Note: the PDK is modified. The flow below ran on IHP SG13G2 with a modified .lib file, in which the cells' delays, pin capacitances and power were randomly rescaled. The results are therefore not those of the original IHP SG13G2. The other PDK files (.lef, .gds, wire RC) are unchanged.

`config.mk`:
```
export PLATFORM = ihp-sg13g2
export DESIGN_NAME = regfile_mp
export DESIGN_NICKNAME = d
export VERILOG_FILES = /design/src/rtl/regfile_mp.sv
export SDC_FILE = /design/constraint.sdc
export NUM_CORES = 2
export LEC_CHECK = 0
export ABC_AREA = 0
export BUFFER_PORTS_ARGS = -buffer_cell sg13g2_buf_2
export CAP_MARGIN = 20
export CORE_MARGIN = 18
export CORE_UTILIZATION = 40
export CTS_CLUSTER_SIZE = 4
export DETAILED_ROUTE_END_ITERATION = 8
export GPL_TIMING_DRIVEN = 0
export LIB_FILES = /design/modified/sg13g2_stdcell_typ_1p20V_25C.lib
export SYNTH_ARGS = -nofsm -noshare
export SYNTH_HDL_FRONTEND = slang
export SYNTH_SLANG_ARGS = --single-unit
```
`constraint.sdc`:
```
create_clock -name clock -period 2 [get_ports clock]
set_input_delay 0.1 -clock clock [delete_from_list [all_inputs] [get_ports clock]]
set_output_delay 0.1 -clock clock [all_outputs]
set_load 0.01 [all_outputs]
```
`src/rtl/regfile_mp.sv`:
```
// Multi-port MIPS register file: two write lanes (lane 1 wins on collision),
// NUM_RD independent read ports, optional write-to-read bypass and registered read stage.
module regfile_mp #(
  parameter int unsigned DATA_WIDTH   = 32,
  parameter int unsigned NUM_REGS     = 32,
  parameter int unsigned ADDR_WIDTH   = $clog2(NUM_REGS),
  parameter int unsigned NUM_RD       = 2,
  parameter int unsigned READ_LATENCY = 0,
  parameter int unsigned BYPASS       = 1,
  parameter int unsigned ZERO_REG     = 1
) (
  input  logic                         clock,
  input  logic                         reset,
  input  logic [NUM_RD*ADDR_WIDTH-1:0] rd_addr,
  output logic [NUM_RD*DATA_WIDTH-1:0] rd_data,
  input  logic                         we0,
  input  logic [ADDR_WIDTH-1:0]        wa0,
  input  logic [DATA_WIDTH-1:0]        wd0,
  input  logic                         we1,
  input  logic [ADDR_WIDTH-1:0]        wa1,
  input  logic [DATA_WIDTH-1:0]        wd1,
  output logic                         wr_conflict
);

  localparam logic [ADDR_WIDTH-1:0] ZERO_ADDR = '0;

  logic [DATA_WIDTH-1:0] mem_q [NUM_REGS];
  logic [DATA_WIDTH-1:0] mem_d [NUM_REGS];
  logic                  conflict_q;
  logic                  conflict_d;
  logic                  wr0_ok_c;
  logic                  wr1_ok_c;

  // Writes to the hardwired zero register are dropped before they reach storage
  assign wr0_ok_c   = we0 && !((ZERO_REG != 0) && (wa0 == ZERO_ADDR));
  assign wr1_ok_c   = we1 && !((ZERO_REG != 0) && (wa1 == ZERO_ADDR));
  assign conflict_d = wr0_ok_c && wr1_ok_c && (wa0 == wa1);

  // Lane 1 is applied last so it overrides lane 0 on an address collision
  always_comb begin
    mem_d = mem_q;
    if (wr0_ok_c) mem_d[wa0] = wd0;
    if (wr1_ok_c) mem_d[wa1] = wd1;
  end

  always_ff @(posedge clock) begin
    if (reset) begin
      for (int i = 0; i < int'(NUM_REGS); i++) mem_q[i] <= '0;
      conflict_q <= 1'b0;
    end else begin
      mem_q      <= mem_d;
      conflict_q <= conflict_d;
    end
  end

  assign wr_conflict = conflict_q;

  for (genvar k = 0; k < int'(NUM_RD); k++) begin : g_rd
    logic [ADDR_WIDTH-1:0] ra_c;
    logic [DATA_WIDTH-1:0] rv_c;

    assign ra_c = rd_addr[k*ADDR_WIDTH +: ADDR_WIDTH];

    // Zero register first, then the in-flight lane-1 and lane-0 writes, then storage
    always_comb begin
      rv_c = mem_q[ra_c];
      if ((ZERO_REG != 0) && (ra_c == ZERO_ADDR)) begin
        rv_c = '0;
      end else if ((BYPASS != 0) && we1 && (wa1 == ra_c)) begin
        rv_c = wd1;
      end else if ((BYPASS != 0) && we0 && (wa0 == ra_c)) begin
        rv_c = wd0;
      end
    end

    if (READ_LATENCY != 0) begin : g_reg
      logic [DATA_WIDTH-1:0] rd_q;
      always_ff @(posedge clock) begin
        if (reset) rd_q <= '0;
        else       rd_q <= rv_c;
      end
      assign rd_data[k*DATA_WIDTH +: DATA_WIDTH] = rd_q;
    end else begin : g_comb
      assign rd_data[k*DATA_WIDTH +: DATA_WIDTH] = rv_c;
    end
  end

endmodule
```
`ihp-sg13g2_excerpts/config.mk`:
```
# Excerpt of ihp-sg13g2/config.mk
# The design's config.mk overrides what is set with ?=.
export DONT_USE_CELLS += \
sg13g2_lgcp_1 \
sg13g2_sighold \
sg13g2_slgcp_1 \
sg13g2_dfrbp_2
export IO_PLACER_V ?= Metal2
export IO_PLACER_H ?= Metal3
export MIN_ROUTING_LAYER    ?= Metal2
export MAX_ROUTING_LAYER    ?= Metal5
```
`ihp-sg13g2_excerpts/tech.lef`:
```
# Excerpt of ihp-sg13g2/lef/sg13g2_tech.lef
LAYER Metal1
  TYPE ROUTING ;
  DIRECTION HORIZONTAL ;
  PITCH 0.42 ;
  WIDTH 0.16 ;
END Metal1
LAYER Metal2
  TYPE ROUTING ;
  DIRECTION VERTICAL ;
  PITCH 0.48 ;
  WIDTH 0.20 ;
END Metal2
LAYER Metal3
  TYPE ROUTING ;
  DIRECTION HORIZONTAL ;
  PITCH 0.42 ;
  WIDTH 0.20 ;
END Metal3
LAYER Metal4
  TYPE ROUTING ;
  DIRECTION VERTICAL ;
  PITCH 0.48 ;
  WIDTH 0.20 ;
END Metal4
LAYER Metal5
  TYPE ROUTING ;
  DIRECTION HORIZONTAL ;
  PITCH 0.42 ;
  WIDTH 0.20 ;
END Metal5
# Excerpt of ihp-sg13g2/lef/sg13g2_stdcell.lef
SITE CoreSite
  CLASS CORE ;
  SIZE 0.48 BY 3.78 ;
END CoreSite
```
`ihp-sg13g2_excerpts/setRC.tcl`:
```
# Excerpt of ihp-sg13g2/setRC.tcl
# Resistance in kohm and capacitance in pF, per um of wire. Final timing uses extracted values instead.
set_layer_rc -layer Metal2 -resistance 2.53519E-03 -capacitance 1.69121E-04
set_layer_rc -layer Metal3 -resistance 1.54329E-03 -capacitance 1.82832E-04
set_layer_rc -layer Metal4 -resistance 6.31424E-04 -capacitance 1.66454E-04
set_layer_rc -layer Metal5 -resistance 6.84051E-04 -capacitance 8.57431E-05
set_wire_rc -signal -resistance 2.07259E-03 -capacitance 1.73072E-04
set_wire_rc -clock -resistance 2.48603E-03 -capacitance 1.44812E-04
```
`ihp-sg13g2_excerpts/modified/cells.lib`:
```
/* modified .lib: these are not the original PDK's values */
/* Excerpt of the modified library that the flow read. Cells: for some kinds of gate, the type with
   the most instances after synthesis. It also covers part of the worst setup path after synthesis.
   Some of that path's arcs have their delay table, with only the index points near the path's slews
   and loads. Of an arc's conditions, only those that set its delay on the path are kept. Further
   tables are examples, with their first few index points only. Everything else is left out. */
/* /design/modified/sg13g2_stdcell_typ_1p20V_25C.lib (modified) */
library (sg13g2_stdcell_typ_1p20V_25C) {
  delay_model : table_lookup;
  capacitive_load_unit (1,pf);
  leakage_power_unit : "1pW";
  time_unit : "1ns";
  voltage_unit : "1V";
  nom_voltage : 1.2;
  power_lut_template (POWER_7x7ds1) {
    variable_1 : input_transition_time;
    variable_2 : total_output_net_capacitance;
  }
  lu_table_template (TIMING_DELAY_7x7ds1) {
    variable_1 : input_net_transition;
    variable_2 : total_output_net_capacitance;
  }
  power_lut_template (passive_POWER_7x1ds1) {
    variable_1 : input_transition_time;
  }
  cell (sg13g2_a22oi_1) {
    area : 10.8486;
    cell_leakage_power : 154.14;
    pin (Y) {
      direction : "output";
      function : "!((A1*A2)+(B1*B2))";
      max_capacitance : 0.3;
      timing () {
        related_pin : "A1";
        timing_sense : negative_unate;
        timing_type : combinational;
        cell_rise (TIMING_DELAY_7x7ds1) {
          index_1 ("0.0186, 0.0966, 0.174");
          index_2 ("0.001, 0.0234, 0.039");
          values ( \
            "0.0708386, 0.24307, 0.361221", \
            "0.107457, 0.286701, 0.40534", \
            "0.129232, 0.323018, 0.442718" \
          );
        }
      }
    }
    pin (A1) {
      direction : "input";
      capacitance : 0.0026691;
    }
    pin (A2) {
      direction : "input";
      capacitance : 0.00266229;
    }
    pin (B1) {
      direction : "input";
      capacitance : 0.00261257;
    }
    pin (B2) {
      direction : "input";
      capacitance : 0.00259324;
    }
  }
  cell (sg13g2_and2_1) {
    area : 9.072;
    cell_leakage_power : 166.508;
    pin (X) {
      direction : "output";
      function : "(A*B)";
      max_capacitance : 0.3;
      timing () {
        related_pin : "A";
        timing_sense : positive_unate;
        timing_type : combinational;
        cell_rise (TIMING_DELAY_7x7ds1) {
          index_1 ("0.0186, 0.0966");
          index_2 ("0.001, 0.0234");
          values ( \
            "0.0669605, 0.136433", \
            "0.0994721, 0.169927" \
          );
        }
      }
    }
    pin (A) {
      direction : "input";
      capacitance : 0.00185607;
    }
    pin (B) {
      direction : "input";
      capacitance : 0.00185137;
    }
  }
  cell (sg13g2_buf_1) {
    area : 7.2576;
    cell_leakage_power : 212.912;
    pin (X) {
      direction : "output";
      function : "A";
      max_capacitance : 0.3;
    }
    pin (A) {
      direction : "input";
      capacitance : 0.00162964;
    }
  }
  cell (sg13g2_buf_8) {
    area : 23.5872;
    pin (X) {
      direction : "output";
      function : "A";
      max_capacitance : 2.4;
      timing () {
        related_pin : "A";
        timing_sense : positive_unate;
        timing_type : combinational;
        cell_fall (TIMING_DELAY_7x7ds1) {
          index_1 ("0.0186, 0.0966, 0.174");
          index_2 ("0.001, 0.1872");
          values ( \
            "0.0933004, 0.190304", \
            "0.148293, 0.247087", \
            "0.184907, 0.286904" \
          );
        }
      }
    }
    pin (A) {
      direction : "input";
      capacitance : 0.00616736;
    }
  }
  cell (sg13g2_dfrbpq_1) {
    area : 48.9888;
    cell_leakage_power : 500.306;
    pin (Q) {
      direction : "output";
      function : "IQ";
      max_capacitance : 0.3;
      timing () {
        related_pin : "CLK";
        timing_sense : non_unate;
        timing_type : rising_edge;
        cell_rise (TIMING_DELAY_7x7ds1) {
          index_1 ("0.0186, 0.0966");
          index_2 ("0.001, 0.0234");
          values ( \
            "0.226652, 0.321256", \
            "0.28113, 0.376568" \
          );
        }
      }
    }
    pin (CLK) {
      direction : "input";
      capacitance : 0.00235423;
      internal_power () {
        rise_power (passive_POWER_7x1ds1) {
          index_1 ("0.0186, 0.0966");
          values ( \
            "0.00983165, 0.00948784" \
          );
        }
      }
    }
    pin (D) {
      direction : "input";
      capacitance : 0.00120668;
    }
    pin (RESET_B) {
      direction : "input";
      capacitance : 0.00432366;
    }
    ff (IQ,IQN) {
      clear : "RESET_B'";
      clocked_on : "CLK";
      next_state : "D";
    }
  }
  cell (sg13g2_inv_1) {
    area : 5.4432;
    cell_leakage_power : 83.1642;
    pin (Y) {
      direction : "output";
      function : "!(A)";
      max_capacitance : 0.3;
      timing () {
        related_pin : "A";
        timing_sense : negative_unate;
        timing_type : combinational;
        cell_rise (TIMING_DELAY_7x7ds1) {
          index_1 ("0.0186, 0.0966, 0.174");
          index_2 ("0.001, 0.0234, 0.039");
          values ( \
            "0.0318753, 0.13159, 0.198612", \
            "0.0617418, 0.197437, 0.26713", \
            "0.0766619, 0.249597, 0.327417" \
          );
        }
      }
    }
    pin (A) {
      direction : "input";
      capacitance : 0.00312552;
    }
  }
  cell (sg13g2_mux2_1) {
    area : 18.144;
    cell_leakage_power : 482.824;
    pin (X) {
      direction : "output";
      function : "(!S*A0)+(S*A1)";
      max_capacitance : 0.3;
      timing () {
        related_pin : "S";
        timing_sense : negative_unate;
        timing_type : combinational;
        when : "(A0 * !A1)";
        cell_fall (TIMING_DELAY_7x7ds1) {
          index_1 ("0.0186, 0.0966, 0.174");
          index_2 ("0.001, 0.0234");
          values ( \
            "0.212069, 0.313167", \
            "0.263148, 0.364135", \
            "0.295697, 0.396504" \
          );
        }
      }
      internal_power () {
        related_pin : "S";
        rise_power (POWER_7x7ds1) {
          index_1 ("0.0186, 0.0966");
          index_2 ("0.001, 0.0234");
          values ( \
            "0.012889, 0.0134295", \
            "0.0127593, 0.0132724" \
          );
        }
      }
    }
    pin (A0) {
      direction : "input";
      capacitance : 0.00286397;
    }
    pin (A1) {
      direction : "input";
      capacitance : 0.00297115;
    }
    pin (S) {
      direction : "input";
      capacitance : 0.00520182;
    }
  }
  cell (sg13g2_nand2_1) {
    area : 7.2576;
    cell_leakage_power : 141.367;
    pin (Y) {
      direction : "output";
      function : "!(A*B)";
      max_capacitance : 0.3;
    }
    pin (A) {
      direction : "input";
      capacitance : 0.00236646;
    }
    pin (B) {
      direction : "input";
      capacitance : 0.00244206;
    }
  }
  cell (sg13g2_nand2_2) {
    area : 10.8864;
    pin (Y) {
      direction : "output";
      function : "!(A*B)";
      max_capacitance : 0.6;
      timing () {
        related_pin : "B";
        timing_sense : negative_unate;
        timing_type : combinational;
        cell_fall (TIMING_DELAY_7x7ds1) {
          index_1 ("0.0186, 0.0966, 0.174");
          index_2 ("0.001, 0.0468");
          values ( \
            "0.0315274, 0.125194", \
            "0.0539142, 0.159944", \
            "0.0664827, 0.189601" \
          );
        }
      }
    }
    pin (A) {
      direction : "input";
      capacitance : 0.00458513;
    }
    pin (B) {
      direction : "input";
      capacitance : 0.00468477;
    }
  }
  cell (sg13g2_nor2_1) {
    area : 7.2576;
    cell_leakage_power : 121.068;
    pin (Y) {
      direction : "output";
      function : "!(A+B)";
      max_capacitance : 0.3;
      internal_power () {
        related_pin : "B";
        rise_power (POWER_7x7ds1) {
          index_1 ("0.0186, 0.0966");
          index_2 ("0.001, 0.0234, 0.039");
          values ( \
            "0.00302731, 0.00359354, 0.00359694", \
            "0.00291426, 0.00325026, 0.0032984" \
          );
        }
      }
    }
    pin (A) {
      direction : "input";
      capacitance : 0.00228051;
    }
    pin (B) {
      direction : "input";
      capacitance : 0.00218929;
    }
  }
  cell (sg13g2_nor3_2) {
    area : 16.3296;
    pin (Y) {
      direction : "output";
      function : "!(A+B+C)";
      max_capacitance : 0.6;
      timing () {
        related_pin : "C";
        timing_sense : negative_unate;
        timing_type : combinational;
        cell_fall (TIMING_DELAY_7x7ds1) {
          index_1 ("0.0186, 0.0966");
          index_2 ("0.001, 0.0468, 0.078");
          values ( \
            "0.0337503, 0.11556, 0.168802", \
            "0.0668214, 0.18705, 0.244677" \
          );
        }
      }
    }
    pin (A) {
      direction : "input";
      capacitance : 0.00431977;
    }
    pin (B) {
      direction : "input";
      capacitance : 0.00431385;
    }
    pin (C) {
      direction : "input";
      capacitance : 0.00417889;
    }
  }
  cell (sg13g2_o21ai_1) {
    area : 9.072;
    cell_leakage_power : 222.886;
    pin (Y) {
      direction : "output";
      function : "!((A1+A2)*B1)";
      max_capacitance : 0.3;
      timing () {
        related_pin : "A1";
        timing_sense : negative_unate;
        timing_type : combinational;
        cell_rise (TIMING_DELAY_7x7ds1) {
          index_1 ("0.0186, 0.0966");
          index_2 ("0.001, 0.0234");
          values ( \
            "0.0868939, 0.290715", \
            "0.123953, 0.332842" \
          );
        }
      }
    }
    pin (A1) {
      direction : "input";
      capacitance : 0.00249495;
    }
    pin (A2) {
      direction : "input";
      capacitance : 0.00247204;
    }
    pin (B1) {
      direction : "input";
      capacitance : 0.00237513;
    }
  }
  cell (sg13g2_or2_1) {
    area : 9.072;
    cell_leakage_power : 197.619;
    pin (X) {
      direction : "output";
      function : "(A+B)";
      max_capacitance : 0.3;
      timing () {
        related_pin : "A";
        timing_sense : positive_unate;
        timing_type : combinational;
        cell_rise (TIMING_DELAY_7x7ds1) {
          index_1 ("0.0186, 0.0966");
          index_2 ("0.001, 0.0234");
          values ( \
            "0.0552394, 0.119894", \
            "0.0916598, 0.156827" \
          );
        }
      }
    }
    pin (A) {
      direction : "input";
      capacitance : 0.00199969;
    }
    pin (B) {
      direction : "input";
      capacitance : 0.00186067;
    }
  }
  cell (sg13g2_tiehi) {
    area : 7.2576;
    cell_leakage_power : 52.2595;
    pin (L_HI) {
      direction : "output";
      function : "1";
    }
  }
  cell (sg13g2_xor2_1) {
    area : 14.5152;
    cell_leakage_power : 245.807;
    pin (X) {
      direction : "output";
      function : "(A^B)";
      max_capacitance : 0.3;
      timing () {
        related_pin : "A";
        timing_sense : non_unate;
        timing_type : combinational;
        cell_rise (TIMING_DELAY_7x7ds1) {
          index_1 ("0.0186, 0.0966, 0.174");
          index_2 ("0.001, 0.0234");
          values ( \
            "0.0710587, 0.230707", \
            "0.105681, 0.270758", \
            "0.126868, 0.304472" \
          );
        }
      }
    }
    pin (A) {
      direction : "input";
      capacitance : 0.00419405;
    }
    pin (B) {
      direction : "input";
      capacitance : 0.003749;
    }
  }
}
```
# results with the modified .lib
Use of the excerpt's cells after synthesis

Cells by type:

| library cell     | count | area of all instances (µm²) |
|---|---|---|
| nor2_1           | 2035  | 14769.2 |
| buf_1            | 1251  | 9079.3 |
| mux2_1           | 1225  | 22226.4 |
| dfrbpq_1         | 993   | 48645.9 |
| nor3_2           | 482   | 7870.9 |
| buf_8            | 396   | 9340.5 |
| a22oi_1          | 207   | 2245.7 |
| nand2_1          | 164   | 1190.2 |
| o21ai_1          | 76    | 689.5 |
| or2_1            | 40    | 362.9 |
| xor2_1           | 13    | 188.7 |
| and2_1           | 11    | 99.8 |
| inv_1            | 7     | 38.1 |
| nand2_2          | 4     | 43.5 |
| tiehi            | 1     | 7.3 |
| other types (29) | 1813  | 33840.4 |
| total            | 8718  | 150638.2 |

Worst setup path after synthesis, arc by arc

No wires, ideal clock.

Path type: input-to-reg
Input arrival: 0.1000 ns

Arc by arc:

| library cell | pins     | edge in and out | input slew (ns) | fanout | load capacitance (pF) | cell delay (ns) | output arrival (ns) |
|---|---|---|---|---|---|---|---|
| buf_8        | A to X   | rise to rise    | 0.0000          | 6      | 0.0138                | 0.0767          | 0.1767 |
| nor2b_2      | B_N to Y | rise to rise    | 0.0290          | 2      | 0.0096                | 0.1678          | 0.3445 |
| nand2_2      | B to Y   | rise to fall    | 0.0921          | 1      | 0.0061                | 0.0643          | 0.4087 |
| buf_8        | A to X   | fall to fall    | 0.0358          | 8      | 0.0351                | 0.1233          | 0.5320 |
| nor2_2       | A to Y   | fall to rise    | 0.0432          | 1      | 0.0125                | 0.1266          | 0.6586 |
| buf_16       | A to X   | rise to rise    | 0.1158          | 8      | 0.0637                | 0.1663          | 0.8249 |
| buf_16       | A to X   | rise to rise    | 0.0501          | 9      | 0.0472                | 0.1190          | 0.9439 |
| mux2_1       | S to X   | rise to fall    | 0.0400          | 1      | 0.0021                | 0.2312          | 1.1751 |
| nor2_1       | B to Y   | fall to rise    | 0.0515          | 1      | 0.0043                | 0.1008          | 1.2759 |
| nor3_2       | C to Y   | rise to fall    | 0.0925          | 1      | 0.0012                | 0.0656          | 1.3415 |

Arrival time: 1.3415 ns
Required time: 1.7917 ns
Setup slack: 0.4502 ns

# results with the modified .lib
==> flow_summary_export.csv <==
group,metric,value,unit
timing,fmax,309,MHz
global_routing,overflow,0,
setup_path,crit_arrival,3140,ps
status,violations,"max-fanout violations, negative setup slack",
detailed_routing,vias,80400,
global_routing,track_usage,19.1,%
power_and_ir_drop,power_density,348,nW/µm²
floorplan,taps,0,
timing,finClkSkew,0,ps
timing,slew_headroom,68.9,%
setup_path,slowest_delay,640,ps
timing,rsz0062_at_grt,"yes",
clocking,cts.sinks,993,
detailed_routing,ant_nets,0,
synth,synthTopCellsByCount,"nor2_1, buf_1, mux2_1",
status,status,"finished with violations",
placement,io_buffers,65,
finish,fin_nets,10800,
floorplan,ioPinCount,153,
clocking,clock_latency,650,ps
finish,areaGrowthSynthToFinish,21.4,%
synth,synth-main-ff-cell,"dfrbpq_1",
floorplan,die-area,422000,µm²
clocking,root_buffer,"buf_16",
synth,synthTopCellsByArea,"dfrbpq_1, mux2_1, nor2_1, mux4_1, buf_8",
timing,fin_crit_sh,162,%
setup_path,crit_buf_inv,7,
detailed_routing,wirelength,650000,µm
global_routing,grt_pass1_vias,71300,
clocking,h-tree-depth,6,
detailed_routing,remaining_drc_errors,0,
synth,netlist.area_leader.share,32.3,%
timing,final.min_clock_period,3240,ps
synth,yosysTopAreaCell,"dfrbpq_1",
detailed_routing,drt_iter0_markers,11100,
timing,slew_violations,0,
placement,dp_hpwl,534000,µm
hold_path,hold_class,"input pin to flop",
placement,place_inst,10500,
timing,drv_fanout,3,
floorplan,die_h,650,µm
setup_path,r2r_slack,780,ps
synth,yosysMostFrequentCell,"nor2_1",
global_routing,grt_first_pass_wirelength,821000,µm
clocking,cts_tree,"done",
setup_path,cp_slowest_cell,"o21ai_1",
clocking,cts_buffer_depth,4,
detailed_routing,post_drt_wl_per_cell,60.9,µm
timing,setup_violations,216,
floorplan,core_area,376000,µm²
synth,syn_area,151000,µm²
floorplan,initial_core_util,40.1,%
timing,worst_pin_slew,779,ps
timing,worst_slack,-1240,ps
setup_path,crit_fanout,8,
global_routing,antenna_found_initial,7,
setup_path,cp_cell_sequence,"buf_16 > buf_16 > buf_16 > nor2b_2 > buf_8 > buf_2 > buf_2 > a221oi_1 > o21ai_1 > buf_2",
setup_path,crit_family,"buffers and inverters",
power_and_ir_drop,max-vdd-ir-drop,12.7,mV
setup_path,critPathLaunchType,"input pin",
finish,postLayoutCellArea,183000,µm²
floorplan,fp-row-count,162,
placement,gp_congestion,0.679,
synth,syn_inst,8718,
placement,place_area,164000,µm²
clocking,clkTransAtPathRegs,30,ps
setup_path,end_kind,"output port",
synth,ys_warn_count,1,
power_and_ir_drop,power,63.7,mW
synth,synth.avg_cell_area,17.3,µm²
global_routing,grt_max_degree,17,
detailed_routing,first_pass_iters,6,
finish,drive_gt1_share,21.4,%
timing,finalHoldViolCount,0,
power_and_ir_drop,p_leak,14500,nW
synth,ys_types,44,
finish,stdcell_count,10700,
floorplan,die_width,650,µm
detailed_routing,vias_per_cell,7.52,
run,max_cap_violations,0,
synth,yosysSeqAreaShare,32.3,%
synth,ys_seq_elements,993,
setup_path,required,1900,ps
setup_path,path_class,"input pin to output port",
clocking,cts_buffers,330,
-- metal layers --
metal / vias to the layer above / wire length, µm / GRT usage, %
Metal2: 38300 / 246000 / 39.6
Metal5: - / 15700 / 0.894
Metal1: 33200 / - / -
Metal3: 7746 / 279000 / 30.3
Metal4: 1122 / 110000 / 6.81
-- power by group --
part | switching (mW) | total [mW] | internal, mW
combinational | 4.51 | 8.07 | 3.55
clock | 8.20 | 31.1 | 22.9
sequential | 0.114 | 24.5 | 24.4
-- cell type report --
| type | count | area [µm²] |
|---|---|---|
| inverters | 10 | 68.9 |
| repair buffers | 966 | 10400 |
| multi-input cells | 5646 | 74300 |
| clock buffers | 339 | 15300 |
| plain buffers | 1732 | 26600 |
| diodes | 5 | 27.2 |
| fillers | 20900 | 193000 |
| tie cells | 993 | 7210 |
| flip-flops and latches | 993 | 49000 |
-- cells in the final DEF (no fill, tap or decap), types with 11 or more instances in the layout --
cell / instances
buf_4: 248
mux4_1: 363
nand2b_1: 34
nand2_1: 149
xor2_1: 13
nand4_1: 92
tiehi: 993
buf_16: 523
dfrbpq_2: 180
buf_2: 202
buf_1: 1542
nor2b_2: 11
a221oi_1: 40
mux2_2: 47
nand3_1: 81
dfrbpq_1: 813
dlygate4sd3_1: 52
and2_1: 11
xnor2_1: 11
nor3_2: 484
nor2_2: 54
a21oi_2: 22
nor3_1: 527
a21o_1: 13
a21oi_1: 40
nor2_1: 2032
a22oi_1: 207
buf_8: 470
nand2_2: 19
mux2_1: 1208
o21ai_1: 76
nor2b_1: 19
or2_1: 37
nand3b_1: 15
-- through the flow --
| stage | setup TNS [ps] | util (%) | hold slack, ps | setup slack, ps |
|---|---|---|---|---|
| floorplan | 0 | - | 343 | 450 |
| global placement | -47080 | 42.2 | 461 | -1050 |
| detailed placement | -907540 | 43.6 | 467 | -3640 |
| CTS | -45320 | 48.6 | 0.199 | -1030 |
| global route | -53250 | 48.7 | 20.4 | -1180 |
| finish | -54910 | 48.7 | 141 | -1240 |
-- worst register-to-register path, delay by kind of cell, from the launching register on --
| kind | cells | stage delay [ps] |
|---|---|---|
| DFF | 1 | 290 |
| and+or+nand+nor | 2 | 200 |
| muxes | 1 | 180 |
| buffers and inverters | 3 | 360 |
-- flip-flops by register name, summed over array words and instances, names as in the netlist --
name	flops
mem_q	992
wr_conflict	1
-- repair_timing --
item                                    4_1_cts  5_1_grt
gates cloned                                  0        0
gates resized for setup                     712       82
endpoints found under the hold margin        57        0
pin swaps                                   192      104
hold buffers                                 52        0
setup buffers                                88       26
endpoints found under the setup margin      604      195
-- cells by family (layout without fill, tap and decap cells) --
family                 after synthesis  in the layout  share of synthesized area [%]
AO/OA/AOI/OAI                      400            400                           2.83
XOR/XNOR                            24             24                          0.231
buffers and inverters             2078           3047                           18.6
flip-flops                         993            993                           32.3
multiplexers                      1618           1618                           24.3
other                                1            998                        0.00482
AND/OR/NAND/NOR                   3604           3604                           21.7
-- final timing paths --
kind,startpoint,end,depth (start not counted)
max,rd_addr[2],rd_data[11],10
min,wd1[5],mem_q[5]$_SDFF_PP0_,3
max reg2reg,mem_q[43]$_SDFF_PP0_,mem_q[43]$_SDFF_PP0_,6
min reg2reg,mem_q[129]$_SDFF_PP0_,mem_q[129]$_SDFF_PP0_,3
No activity file was read; power rests on OpenSTA's default activity.
